$ cat src/rtl/fetch_pc.sv
// rtl/fetch_pc.sv - instruction fetch program counter with memory handshake
// Optional FETCH_PC_WRAP_TRAP_EN: trap on pc wrap instead of silent rollover.
module fetch_pc #(
  parameter int                ADDR_W    = 16,
  parameter int                DATA_W    = 16,
  parameter logic [ADDR_W-1:0] RESET_VEC = '0
) (
  input  logic              clk,
  input  logic              rst_n,
  input  logic              branch_en,
  input  logic [ADDR_W-1:0] branch_addr,
  output logic              fetch_req,
  output logic [ADDR_W-1:0] fetch_addr,
  input  logic              mem_ack,
  input  logic [DATA_W-1:0] mem_rdata,
  output logic              instr_valid,
  output logic [DATA_W-1:0] instr,
  output logic [ADDR_W-1:0] instr_pc,
  input  logic              instr_ready,
  output logic              trap
);

`ifdef FETCH_PC_WRAP_TRAP_EN
  typedef enum logic [1:0] {S_IDLE, S_REQ, S_VALID, S_TRAP} state_t;
`else
  typedef enum logic [1:0] {S_IDLE, S_REQ, S_VALID} state_t;
`endif

  state_t            state, state_next;
  logic [ADDR_W-1:0] pc, pc_next;
  logic [DATA_W-1:0] instr_q, instr_next;
  logic [ADDR_W-1:0] instr_pc_q, instr_pc_next;
`ifdef FETCH_PC_WRAP_TRAP_EN
  logic              trap_q, trap_next;
`endif

  always_ff @(posedge clk) begin
    if (!rst_n) begin
      state      <= S_IDLE;
      pc         <= RESET_VEC;
      instr_q    <= '0;
      instr_pc_q <= '0;
`ifdef FETCH_PC_WRAP_TRAP_EN
      trap_q     <= 1'b0;
`endif
    end else begin
      state      <= state_next;
      pc         <= pc_next;
      instr_q    <= instr_next;
      instr_pc_q <= instr_pc_next;
`ifdef FETCH_PC_WRAP_TRAP_EN
      trap_q     <= trap_next;
`endif
    end
  end

  always_comb begin
    state_next    = state;
    pc_next       = pc;
    instr_next    = instr_q;
    instr_pc_next = instr_pc_q;
`ifdef FETCH_PC_WRAP_TRAP_EN
    trap_next     = trap_q;
`endif
    case (state)
      S_IDLE: begin
        state_next = S_REQ;
        if (branch_en) pc_next = branch_addr;
      end
      S_REQ: begin
        // A redirect wins over a coinciding ack; the returned word is dropped.
        if (branch_en) begin
          pc_next = branch_addr;
        end else if (mem_ack) begin
          instr_next    = mem_rdata;
          instr_pc_next = pc;
          pc_next       = pc + 1'b1;
          state_next    = S_VALID;
`ifdef FETCH_PC_WRAP_TRAP_EN
          if (pc == '1) trap_next = 1'b1;
`endif
        end
      end
      S_VALID: begin
        if (branch_en) begin
          pc_next    = branch_addr;
          state_next = S_REQ;
        end else if (instr_ready) begin
          state_next = S_REQ;
        end
`ifdef FETCH_PC_WRAP_TRAP_EN
        // The wrapped instruction is still delivered, then fetching stops for good.
        if (trap_q) begin
          pc_next    = pc;
          state_next = instr_ready ? S_TRAP : S_VALID;
        end
`endif
      end
`ifdef FETCH_PC_WRAP_TRAP_EN
      S_TRAP: begin
        state_next = S_TRAP;
      end
`endif
      default: begin
        state_next = S_IDLE;
      end
    endcase
  end

  assign fetch_req   = (state == S_REQ);
  assign instr_valid = (state == S_VALID);
  assign fetch_addr  = pc;
  assign instr       = instr_q;
  assign instr_pc    = instr_pc_q;
`ifdef FETCH_PC_WRAP_TRAP_EN
  assign trap        = trap_q;
`else
  assign trap        = 1'b0;
`endif

endmodule

$ cat config.mk
export PLATFORM = asap7
export DESIGN_NAME = fetch_pc
export DESIGN_NICKNAME = d
export VERILOG_FILES = /design/src/rtl/fetch_pc.sv
export SDC_FILE = /design/constraint.sdc
export NUM_CORES = 1
export LEC_CHECK = 0
export BUFFER_PORTS_ARGS = -buffer_cell BUFx2_ASAP7_75t_R
export CAP_MARGIN = 20
export CORE_MARGIN = 1.5
export CORE_UTILIZATION = 52
export CORNER = TC
export DETAILED_ROUTE_END_ITERATION = 7
export PLACE_DENSITY = 0.83
export SETUP_SLACK_MARGIN = 10.0
export SLEW_MARGIN = 0
export SYNTH_ARGS = -nofsm -noshare
export SYNTH_HDL_FRONTEND = slang
export SYNTH_SLANG_ARGS = --single-unit
$ cat constraint.sdc
# times in ps, capacitances in fF
create_clock -name clk -period 330 [get_ports clk]
set_clock_uncertainty 20 [all_clocks]
set_input_delay 33 -clock clk [delete_from_list [all_inputs] [get_ports clk]]
set_output_delay 33 -clock clk [all_outputs]
set_load 1 [all_outputs]
==> results of run 1 <==
[registers in the layout (all words and copies together) (netlist names)]
signal	count
fetch_addr	16
instr	16
instr_pc	16
state	2
[critical path: stages (launching register included)]
cell and delay (ps):
DFFHQNx1 79, NOR2x1 44, AND3x1 34, BUFx6f 39, NAND2x1 22, OA33x2 40
AOI21x1 13
[power groups by stage]
stage                     logic (mW)  registers [mW]  clock network [mW]
after floorplan               0.0565           0.208                   0
after global placement        0.0820           0.208                   0
after detailed placement      0.0826           0.209                   0
after CTS                     0.0925           0.200              0.0927
after global routing          0.0981           0.201              0.0972
final                         0.0933           0.200              0.0925
[cell families (layout without fill, tap and decap cells)]
family                 after synthesis  after routing
AND/OR/NAND/NOR                     87             87
other                                1              1
flip-flops                          50             50
AO/OA/AOI/OAI                       84             84
buffers and inverters               72            211
[placed cells by master (no fill, tap or decap), types with 2 or more instances in the layout]
master | Yosys | final
AO21x1 | 13 | 13
OR2x2 | 19 | 19
OAI22x1 | 2 | 2
NOR2x1 | 4 | 4
AOI21x1 | 6 | 6
OA211x2 | 38 | 38
AND3x1 | 9 | 9
OAI21x1 | 3 | 3
BUFx3 | 1 | 12
AND2x2 | 8 | 7
AND4x1 | 2 | 2
OA21x2 | 16 | 16
AND5x1 | 2 | 2
OR4x1 | 2 | 2
BUFx2 | 18 | 144
DFFHQNx1 | 50 | 50
OR3x1 | 10 | 10
INVx1 | 52 | 52
OR5x1 | 2 | 2
NAND2x1 | 26 | 26
[what timing repair did]
| item | CTS | global route |
|---|---|---|
| endpoints found under the setup margin | 0 | 7 |
| resized for setup | 0 | 1 |
| hold endpoints to repair | 29 | 2 |
| hold buffers | 50 | 2 |
[layer usage]
metal  track usage  part of all wire  up-vias
M2           0.170              0.35     1599
M6               0                 0        0
M3           0.166              0.49      221
M7               0                 0        -
M1               -                 -     1260
M5          0.0290             0.057        0
M4          0.0259              0.10       62
[path summary, 6_finish.rpt]
path / from / end / slack (ps) / cells after the start
max: state[0]$_SDFFE_PN0P_ / fetch_addr[11]$_SDFFE_PN0P_ / 19 / 6
min: branch_addr[13] / fetch_addr[13]$_SDFFE_PN0P_ / 6 / 4
max reg2reg: state[0]$_SDFFE_PN0P_ / fetch_addr[11]$_SDFFE_PN0P_ / 19 / 6
min reg2reg: fetch_addr[6]$_SDFFE_PN0P_ / fetch_addr[6]$_SDFFE_PN0P_ / 54 / 1
[area by class of cell]
class,instances,share of cell area
clock buffer,7,0.0133
tap,60,0.0363
timing repair buffer,151,0.234
clock inverter,1,0.00212
sequential,50,0.303
inverter,52,0.0472
multi-input combinational,171,0.364
tie,1,0.000908
==> flow_summary_export.csv, run 1 <==
group,metric,value,unit
cts,clock_latency,60,ps
drt,wl_m3,411,um
synth,synthMostInstantiatedCell,"INVx1",
setup_path,cp.required,355,ps
synth,synth_nets,331,
global_route,grt_pass1_wl,1.33,mm
timing,final-hold-violation-count,0,
synth,synth_top_cells_by_count,"52 x INVx1, 50 x DFFHQNx1, 38 x OA211x2",
synth,synthTopCellsByArea,"DFFHQNx1 41%, OA211x2 12%, INVx1 6.3%, NAND2x1 6.3%, OR2x2 4.6%",
timing,max_slew_margin,0.656,
power,power,386,uW
setup_path,worst-path-max-fanout,49,
setup_path,path_class,"flop to flop",
timing,finalCritPeriodShare,0.943,
drt,drc,0,
drt,postRouteAntennaNets,0,
finish,layout.nets,469,
power,clkPwrFrac,0.239,
placement,numPortBuffers,86,
synth,synth_flop_cell,"DFFHQNx1",
finish,fin_util,0.720,
drt,drt_iter0_drc,104,
cts,clk_pin_slew_worst_paths,47,ps
power,power_frac_seq,0.519,
power,p_leak,44.3,nW
die,placeableCoreArea,66.9,um^2
die,die_y,11.3,um
synth,synth_comb_area_leader,"compound AO/OA/AOI/OAI gates",
synth,yosysWarnings,1,
power,powerDensity,8020,nW/um^2
die,ios,88,
drt,avgRoutedWirePerCell,1.72,um
cts,cts-root-buf,"BUFx2",
finish,n_fill_cell,366,
timing,drv_slew,0,
cts,cts_made_buffers,5,
placement,dp_cells,433,
timing,period_needed,311,ps
synth,netlist.area_leader.share,0.406,
synth,synth_xor_area_frac,0,
die,die-width,11.3,um
cts,cts.path.max_buffers,2,
timing,finalSetupViolations,0,
synth,yosysTopAreaCell,"DFFHQNx1",
status,status,"completed",
finish,layout.cells.non_filler,493,
flow_run,cap_violations,0,
global_route,track_usage,0.0805,
die,die_area,128,um^2
placement,routabilityCongestion,0.529,
timing,fmax,3210,MHz
placement,placed_area,43.6,um^2
synth,synth_simple_gate_area_share,0.220,
hold_path,hold_path_class,"primary input to flop",
setup_path,cp.arrival,336,ps
synth,seq_area_frac_synth,0.406,
drt,vias,3142,
synth,synth_area,35.9,um^2
finish,syn_to_final_growth,34.2,%
finish,multi_input_area,17.5,um^2
cts,cts_sinks,50,
timing,whs,5.70,ps
cts,htreeDepth,2,
drt,drt_pass1_iterations,4,
synth,synth_cells,294,
cts,cts_setup_buffers,0,
synth,ys_types,31,
drt,viasPerCell,6.37,
power,switching_share,0.280,
power,intPower,278,uW
drt,route.layer.m2.wl,300,um
setup_path,critPathLaunchType,"flop",
finish,seqCellArea,14.6,um^2
finish,drive_gt1_frac,0.566,
timing,rsz0062_at_grt,"no",
synth,synthAdderAreaFrac,0,
synth,synth_compound_area_frac,0.266,
placement,dp_worst_setup_slack,25.3,ps
timing,fin_ws,18.8,ps
synth,async_flop_share,0,
setup_path,cp-end-kind,"flop",
power,power.net_switching,108,uW
die,start_util,0.536,
global_route,grt_max_degree,50,
finish,antenna_cells,0,
global_route,grt_pass1_vias,2923,
synth,ys_seq_elements,50,
drt,drt-total-wl,846,um
power,vdd_drop_max,2.23,mV
drt,wl_m4,86,um
cts,cts_tree,"done",
finish,final_cell_area,48.2,um^2
die,num_rows,30,
global_route,overflow,0,
timing,tns,0,ps
power,pwr-share-comb,0.242,
synth,synth_area_per_cell,0.122,um^2
timing,tightest_slew,110,ps
placement,dpl.hpwl,603,um
(Power assumes the default switching activity.)
==> run 2: changes to the inputs <==
- CORE_UTILIZATION: 52 -> 40
- PLACE_DENSITY: 0.83 -> 0.68
- REMOVE_ABC_BUFFERS: default -> 1
- SETUP_SLACK_MARGIN: 10.0 -> 30.0
==> run 2 against run 1 <==
  * Core utilization decreased by 16 points
  * Via count decreased by 1.2%
  * Critical endpoint is now fetch_addr[3]$_SDFFE_PN0P_
  * First-iteration DRC count decreased by 32%
  * Die area increased by 22%
  * Count of clock-buffer cells in the layout unchanged
  * Largest cell class unchanged
  * Maximum frequency increased by 5.2%
==> flow_summary_export.csv, run 2 (same netlist as run 1, synthesis figures left out) <==
group,metric,value,unit
status,status,"completed",
finish,fin_util,0.562,
cts,cts_tree,"done",
setup_path,worst-path-max-fanout,11,
die,ios,88,
cts,cts-root-buf,"BUFx2",
power,switching_share,0.271,
global_route,overflow,0,
timing,rsz0062_at_grt,"no",
finish,layout_common_cells,"142 x BUFx2, 52 x INVx1, 50 x DFFHQNx1",
timing,period_needed,296,ps
timing,fmax,3380,MHz
finish,final_common_cell,"BUFx2",
setup_path,cpMostUsedCell,"BUFx3",
global_route,grt_pass1_vias,2895,
flow_run,cap_violations,0,
die,placeableCoreArea,86.8,um^2
power,power,409,uW
setup_path,cp.required,356,ps
power,powerDensity,8390,nW/um^2
finish,antenna_cells,0,
power,intPower,298,uW
timing,final-hold-violation-count,0,
placement,routabilityCongestion,0.503,
setup_path,path_class,"flop to flop",
timing,finalCritPeriodShare,0.896,
drt,drt_pass1_iterations,2,
setup_path,cp.arrival,322,ps
setup_path,path_cells,"BUFx3, INVx1, AND2x2, OAI22x1, BUFx3, AO21x1, OA211x2",
finish,layout.cells.non_filler,502,
drt,drt-total-wl,866,um
drt,drc,0,
placement,dpl.hpwl,629,um
die,num_rows,34,
drt,drt_iter0_drc,71,
drt,avgRoutedWirePerCell,1.73,um
power,p_leak,45.0,nW
cts,cts_sinks,50,
power,power.net_switching,111,uW
timing,tightest_slew,100,ps
drt,viasPerCell,6.18,
timing,max_slew_margin,0.687,
setup_path,cp-end-kind,"flop",
die,die_area,156,um^2
global_route,grt_max_degree,30,
timing,whs,0.273,ps
timing,tns,0,ps
drt,postRouteAntennaNets,0,
cts,clk_pin_slew_worst_paths,49,ps
die,die_y,12.5,um
power,clkPwrFrac,0.281,
power,vdd_drop_max,2.39,mV
cts,cts.path.max_buffers,2,
cts,htreeDepth,2,
cts,cts_made_buffers,5,
drt,wl_m4,88,um
die,die-width,12.5,um
placement,dp_cells,442,
cts,clock_latency,59,ps
drt,route.layer.m2.wl,356,um
drt,vias,3103,
finish,drive_gt1_frac,0.567,
timing,drv_slew,0,
power,pwr-share-comb,0.231,
timing,finalSetupViolations,0,
die,start_util,0.414,
placement,numPortBuffers,86,
drt,wl_m3,386,um
setup_path,critPathLaunchType,"flop",
setup_path,slowest_stage,"DFFHQNx1",
power,power_frac_seq,0.488,
finish,layout.nets,470,
global_route,track_usage,0.0677,
hold_path,hold_path_class,"primary input to flop",
setup_path,crit_path_max_incr_delay,66,ps
finish,syn_to_final_growth,35.9,%
global_route,grt_pass1_wl,1.37,mm
finish,n_fill_cell,487,
run 2: cell types whose count changed in the layout (fill, tap and decap cells not counted), sizes merged:
cell,delta
BUF,+1
run 2: metrics by stage:
step                      setup WS [ps]  instance area, um^2
after floorplan                   -63.1                 34.4
after global placement             41.8                 43.9
after detailed placement           39.4                 43.9
after CTS                          36.6                 48.6
after global routing               30.2                 48.8
final                              34.2                 48.8
run 2: layout make-up:
cell class / instances / area, um^2 / area share
Multi-Input combinational cell: 171 / 17.5 / 0.359
Inverter: 52 / 2.27 / 0.0466
Sequential cell: 50 / 14.6 / 0.299
Clock inverter: 1 / 0.117 / 0.00239
Timing Repair Buffer: 152 / 11.4 / 0.233
Tap cell: 68 / 1.98 / 0.0406
Tie cell: 1 / 0.0437 / 0.000897
Clock buffer: 7 / 0.919 / 0.0188
run 2: power groups by stage:
stage / Combinational [mW] / Clock, mW / Sequential (mW)
2_1_floorplan: 0.0500 / 0 / 0.210
3_3_place_gp: 0.0836 / 0 / 0.208
3_5_place_dp: 0.0842 / 0 / 0.208
4_1_cts: 0.0944 / 0.117 / 0.200
5_1_grt: 0.0997 / 0.122 / 0.200
6_report: 0.0944 / 0.115 / 0.200
run 2: path summary, 6_finish.rpt:
path                            cells after the start                        from  slack [ps]                     endpoint
worst max-delay path                                7       state[0]$_SDFFE_PN0P_          34   fetch_addr[3]$_SDFFE_PN0P_
worst min-delay path                                5             branch_addr[11]         0.3  fetch_addr[11]$_SDFFE_PN0P_
worst max register to register                      7       state[0]$_SDFFE_PN0P_          34   fetch_addr[3]$_SDFFE_PN0P_
worst min register to register                      1  fetch_addr[6]$_SDFFE_PN0P_          52   fetch_addr[6]$_SDFFE_PN0P_
run 2: timing repair:
item | 4_1_cts | 5_1_grt
setup endpoints to repair | 0 | 21
gates resized for setup | 0 | 1
setup buffers | 0 | 1
hold buffers | 51 | 0
hold endpoints to repair | 28 | 0
run 2: layer usage:
layer | vias up | part of all wire | track usage
M3 | 174 | 0.45 | 0.129
M5 | 0 | 0.039 | 0.0166
M7 | - | 0 | 0
M2 | 1630 | 0.41 | 0.156
M4 | 37 | 0.10 | 0.0287
M1 | 1262 | - | -
M6 | 0 | 0 | 0
run 2: worst max-delay path: cells and delay by family (launching register included):
family / cells / cell delay (ps)
AO/OA/AOI/OAI: 3 / 82
AND/OR/NAND/NOR: 1 / 27
buffers and inverters: 3 / 85
flip-flops: 1 / 66
==> run 3: changes to the inputs <==
- CTS_BUF_LIST: default -> BUFx8_ASAP7_75t_R
- SKIP_CTS_REPAIR_TIMING: default -> 1
- TNS_END_PERCENT: default -> 20
==> run 3 against run 2 <==
  * Design area is 4.5% lower
  * Clock power is 12% higher
  * Power is 2.2% higher
  * Combinational power is 7.2% lower
  * Routed wire length is 2.0% lower
  * Largest cell class unchanged
  * Highest routed layer unchanged
==> flow_summary_export.csv, run 3 (same netlist as run 1, synthesis figures left out) <==
group,metric,value,unit
placement,dpl.hpwl,629,um
finish,antenna_cells,0,
placement,numPortBuffers,86,
setup_path,slowest_stage,"DFFHQNx1",
setup_path,cp.required,355,ps
drt,wl_m3,372,um
setup_path,path_cells,"OR4x2, OR3x2, OR3x1, OA211x2, OA31x2",
global_route,grt_pass1_vias,2640,
drt,avgRoutedWirePerCell,1.81,um
hold_path,hold_path_class,"primary input to flop",
cts,cts.path.max_buffers,2,
placement,placed_area,43.9,um^2
placement,routabilityCongestion,0.503,
power,p_leak,42.8,nW
die,ios,88,
timing,period_needed,292,ps
drt,drt_iter0_drc,71,
cts,cts-root-buf,"BUFx8",
setup_path,path_delay_family,"simple AND/OR/NAND/NOR gates",
drt,wl_m4,91,um
setup_path,critPathLaunchType,"flop",
drt,route.layer.m2.wl,351,um
power,intPower,307,uW
setup_path,cp-end-kind,"flop",
finish,layout_common_cells,"106 x BUFx2, 52 x INVx1, 50 x DFFHQNx1",
power,power.net_switching,111,uW
setup_path,path_class,"flop to flop",
die,die_area,156,um^2
global_route,overflow,0,
timing,max_slew_margin,0.684,
global_route,grt_pass1_wl,1.29,mm
global_route,grt_max_degree,30,
drt,drt-total-wl,849,um
die,die_y,12.5,um
die,placeableCoreArea,86.8,um^2
finish,final_common_cell,"BUFx2",
power,clkPwrFrac,0.309,
setup_path,cp.buffers_inverters,0,
status,status,"completed",
drt,vias,2958,
drt,drt_pass1_iterations,3,
power,power,418,uW
timing,drv_slew,0,
global_route,track_usage,0.0650,
power,switching_share,0.265,
setup_path,crit_path_max_incr_delay,60,ps
timing,finalSetupViolations,0,
cts,htreeDepth,2,
drt,viasPerCell,6.29,
cts,clock_latency,50,ps
timing,final-hold-violation-count,0,
setup_path,cp.arrival,318,ps
cts,cts_tree,"done",
drt,drc,0,
flow_run,cap_violations,0,
finish,layout.nets,438,
power,powerDensity,8970,nW/um^2
die,num_rows,34,
cts,cts_sinks,50,
setup_path,worst-path-max-fanout,8,
die,start_util,0.414,
power,power_frac_seq,0.481,
timing,tightest_slew,101,ps
timing,finalCritPeriodShare,0.886,
power,pwr-share-comb,0.210,
timing,rsz0062_at_grt,"no",
die,die-width,12.5,um
timing,fmax,3420,MHz
power,vdd_drop_max,2.68,mV
finish,syn_to_final_growth,29.8,%
finish,drive_gt1_frac,0.532,
finish,fin_util,0.537,
drt,postRouteAntennaNets,0,
cts,clk_pin_slew_worst_paths,19,ps
finish,final_cell_area,46.6,um^2
cts,cts_made_buffers,5,
## run 3: path summary, 6_finish.rpt
check | from | endpoint | slack (ps) | depth (start not counted)
max | fetch_addr[3]$_SDFFE_PN0P_ | fetch_addr[15]$_SDFFE_PN0P_ | 38 | 5
min | branch_addr[11] | fetch_addr[11]$_SDFFE_PN0P_ | 0.4 | 4
max reg2reg | fetch_addr[3]$_SDFFE_PN0P_ | fetch_addr[15]$_SDFFE_PN0P_ | 38 | 5
min reg2reg | fetch_addr[6]$_SDFFE_PN0P_ | fetch_addr[6]$_SDFFE_PN0P_ | 53 | 1
## run 3: metrics by stage
stage,TNS (ps),setup slack (ps),instances,hold WS [ps]
after floorplan,-1677,-63.1,274,16.1
after global placement,0,41.8,442,46.2
after detailed placement,0,39.4,442,46.1
after CTS,0,36.7,450,-7.91
after global routing,0,31.8,470,1.44
final,0,37.5,470,0.411
## run 3: cell type report
cell class | count | area [um^2]
clock buffer | 6 | 1.05
clock inverter | 2 | 0.204
fill | 475 | 40.2
inverter | 52 | 2.27
multi-input combinational | 171 | 17.5
sequential | 50 | 14.6
tap | 68 | 1.98
tie | 1 | 0.0437
timing repair buffer | 120 | 9.01
## run 3: per-layer routing
layer  global-route usage  vias to the layer above  part of all wire
M1                      -                     1198                 -
M2                  0.152                     1554              0.41
M3                  0.117                      168              0.44
M4                 0.0313                       38              0.11
M5                 0.0193                        0             0.039
M6                      0                        0                 0
M7                      0                        -                 0
## run 3: worst register-to-register path, stage by stage (launching register included)
cell and delay, ps:
DFFHQNx1 60, OR4x2 59, OR3x2 51, OR3x1 39, OA211x2 35, OA31x2 24
## run 3: power by group through the flow
| stage | clock network [mW] | logic, mW | registers (mW) |
|---|---|---|---|
| after CTS | 0.131 | 0.0845 | 0.201 |
| after global placement | 0 | 0.0836 | 0.208 |
| after floorplan | 0 | 0.0500 | 0.210 |
| after detailed placement | 0 | 0.0842 | 0.208 |
| final | 0.129 | 0.0876 | 0.201 |
| after global routing | 0.136 | 0.0927 | 0.202 |
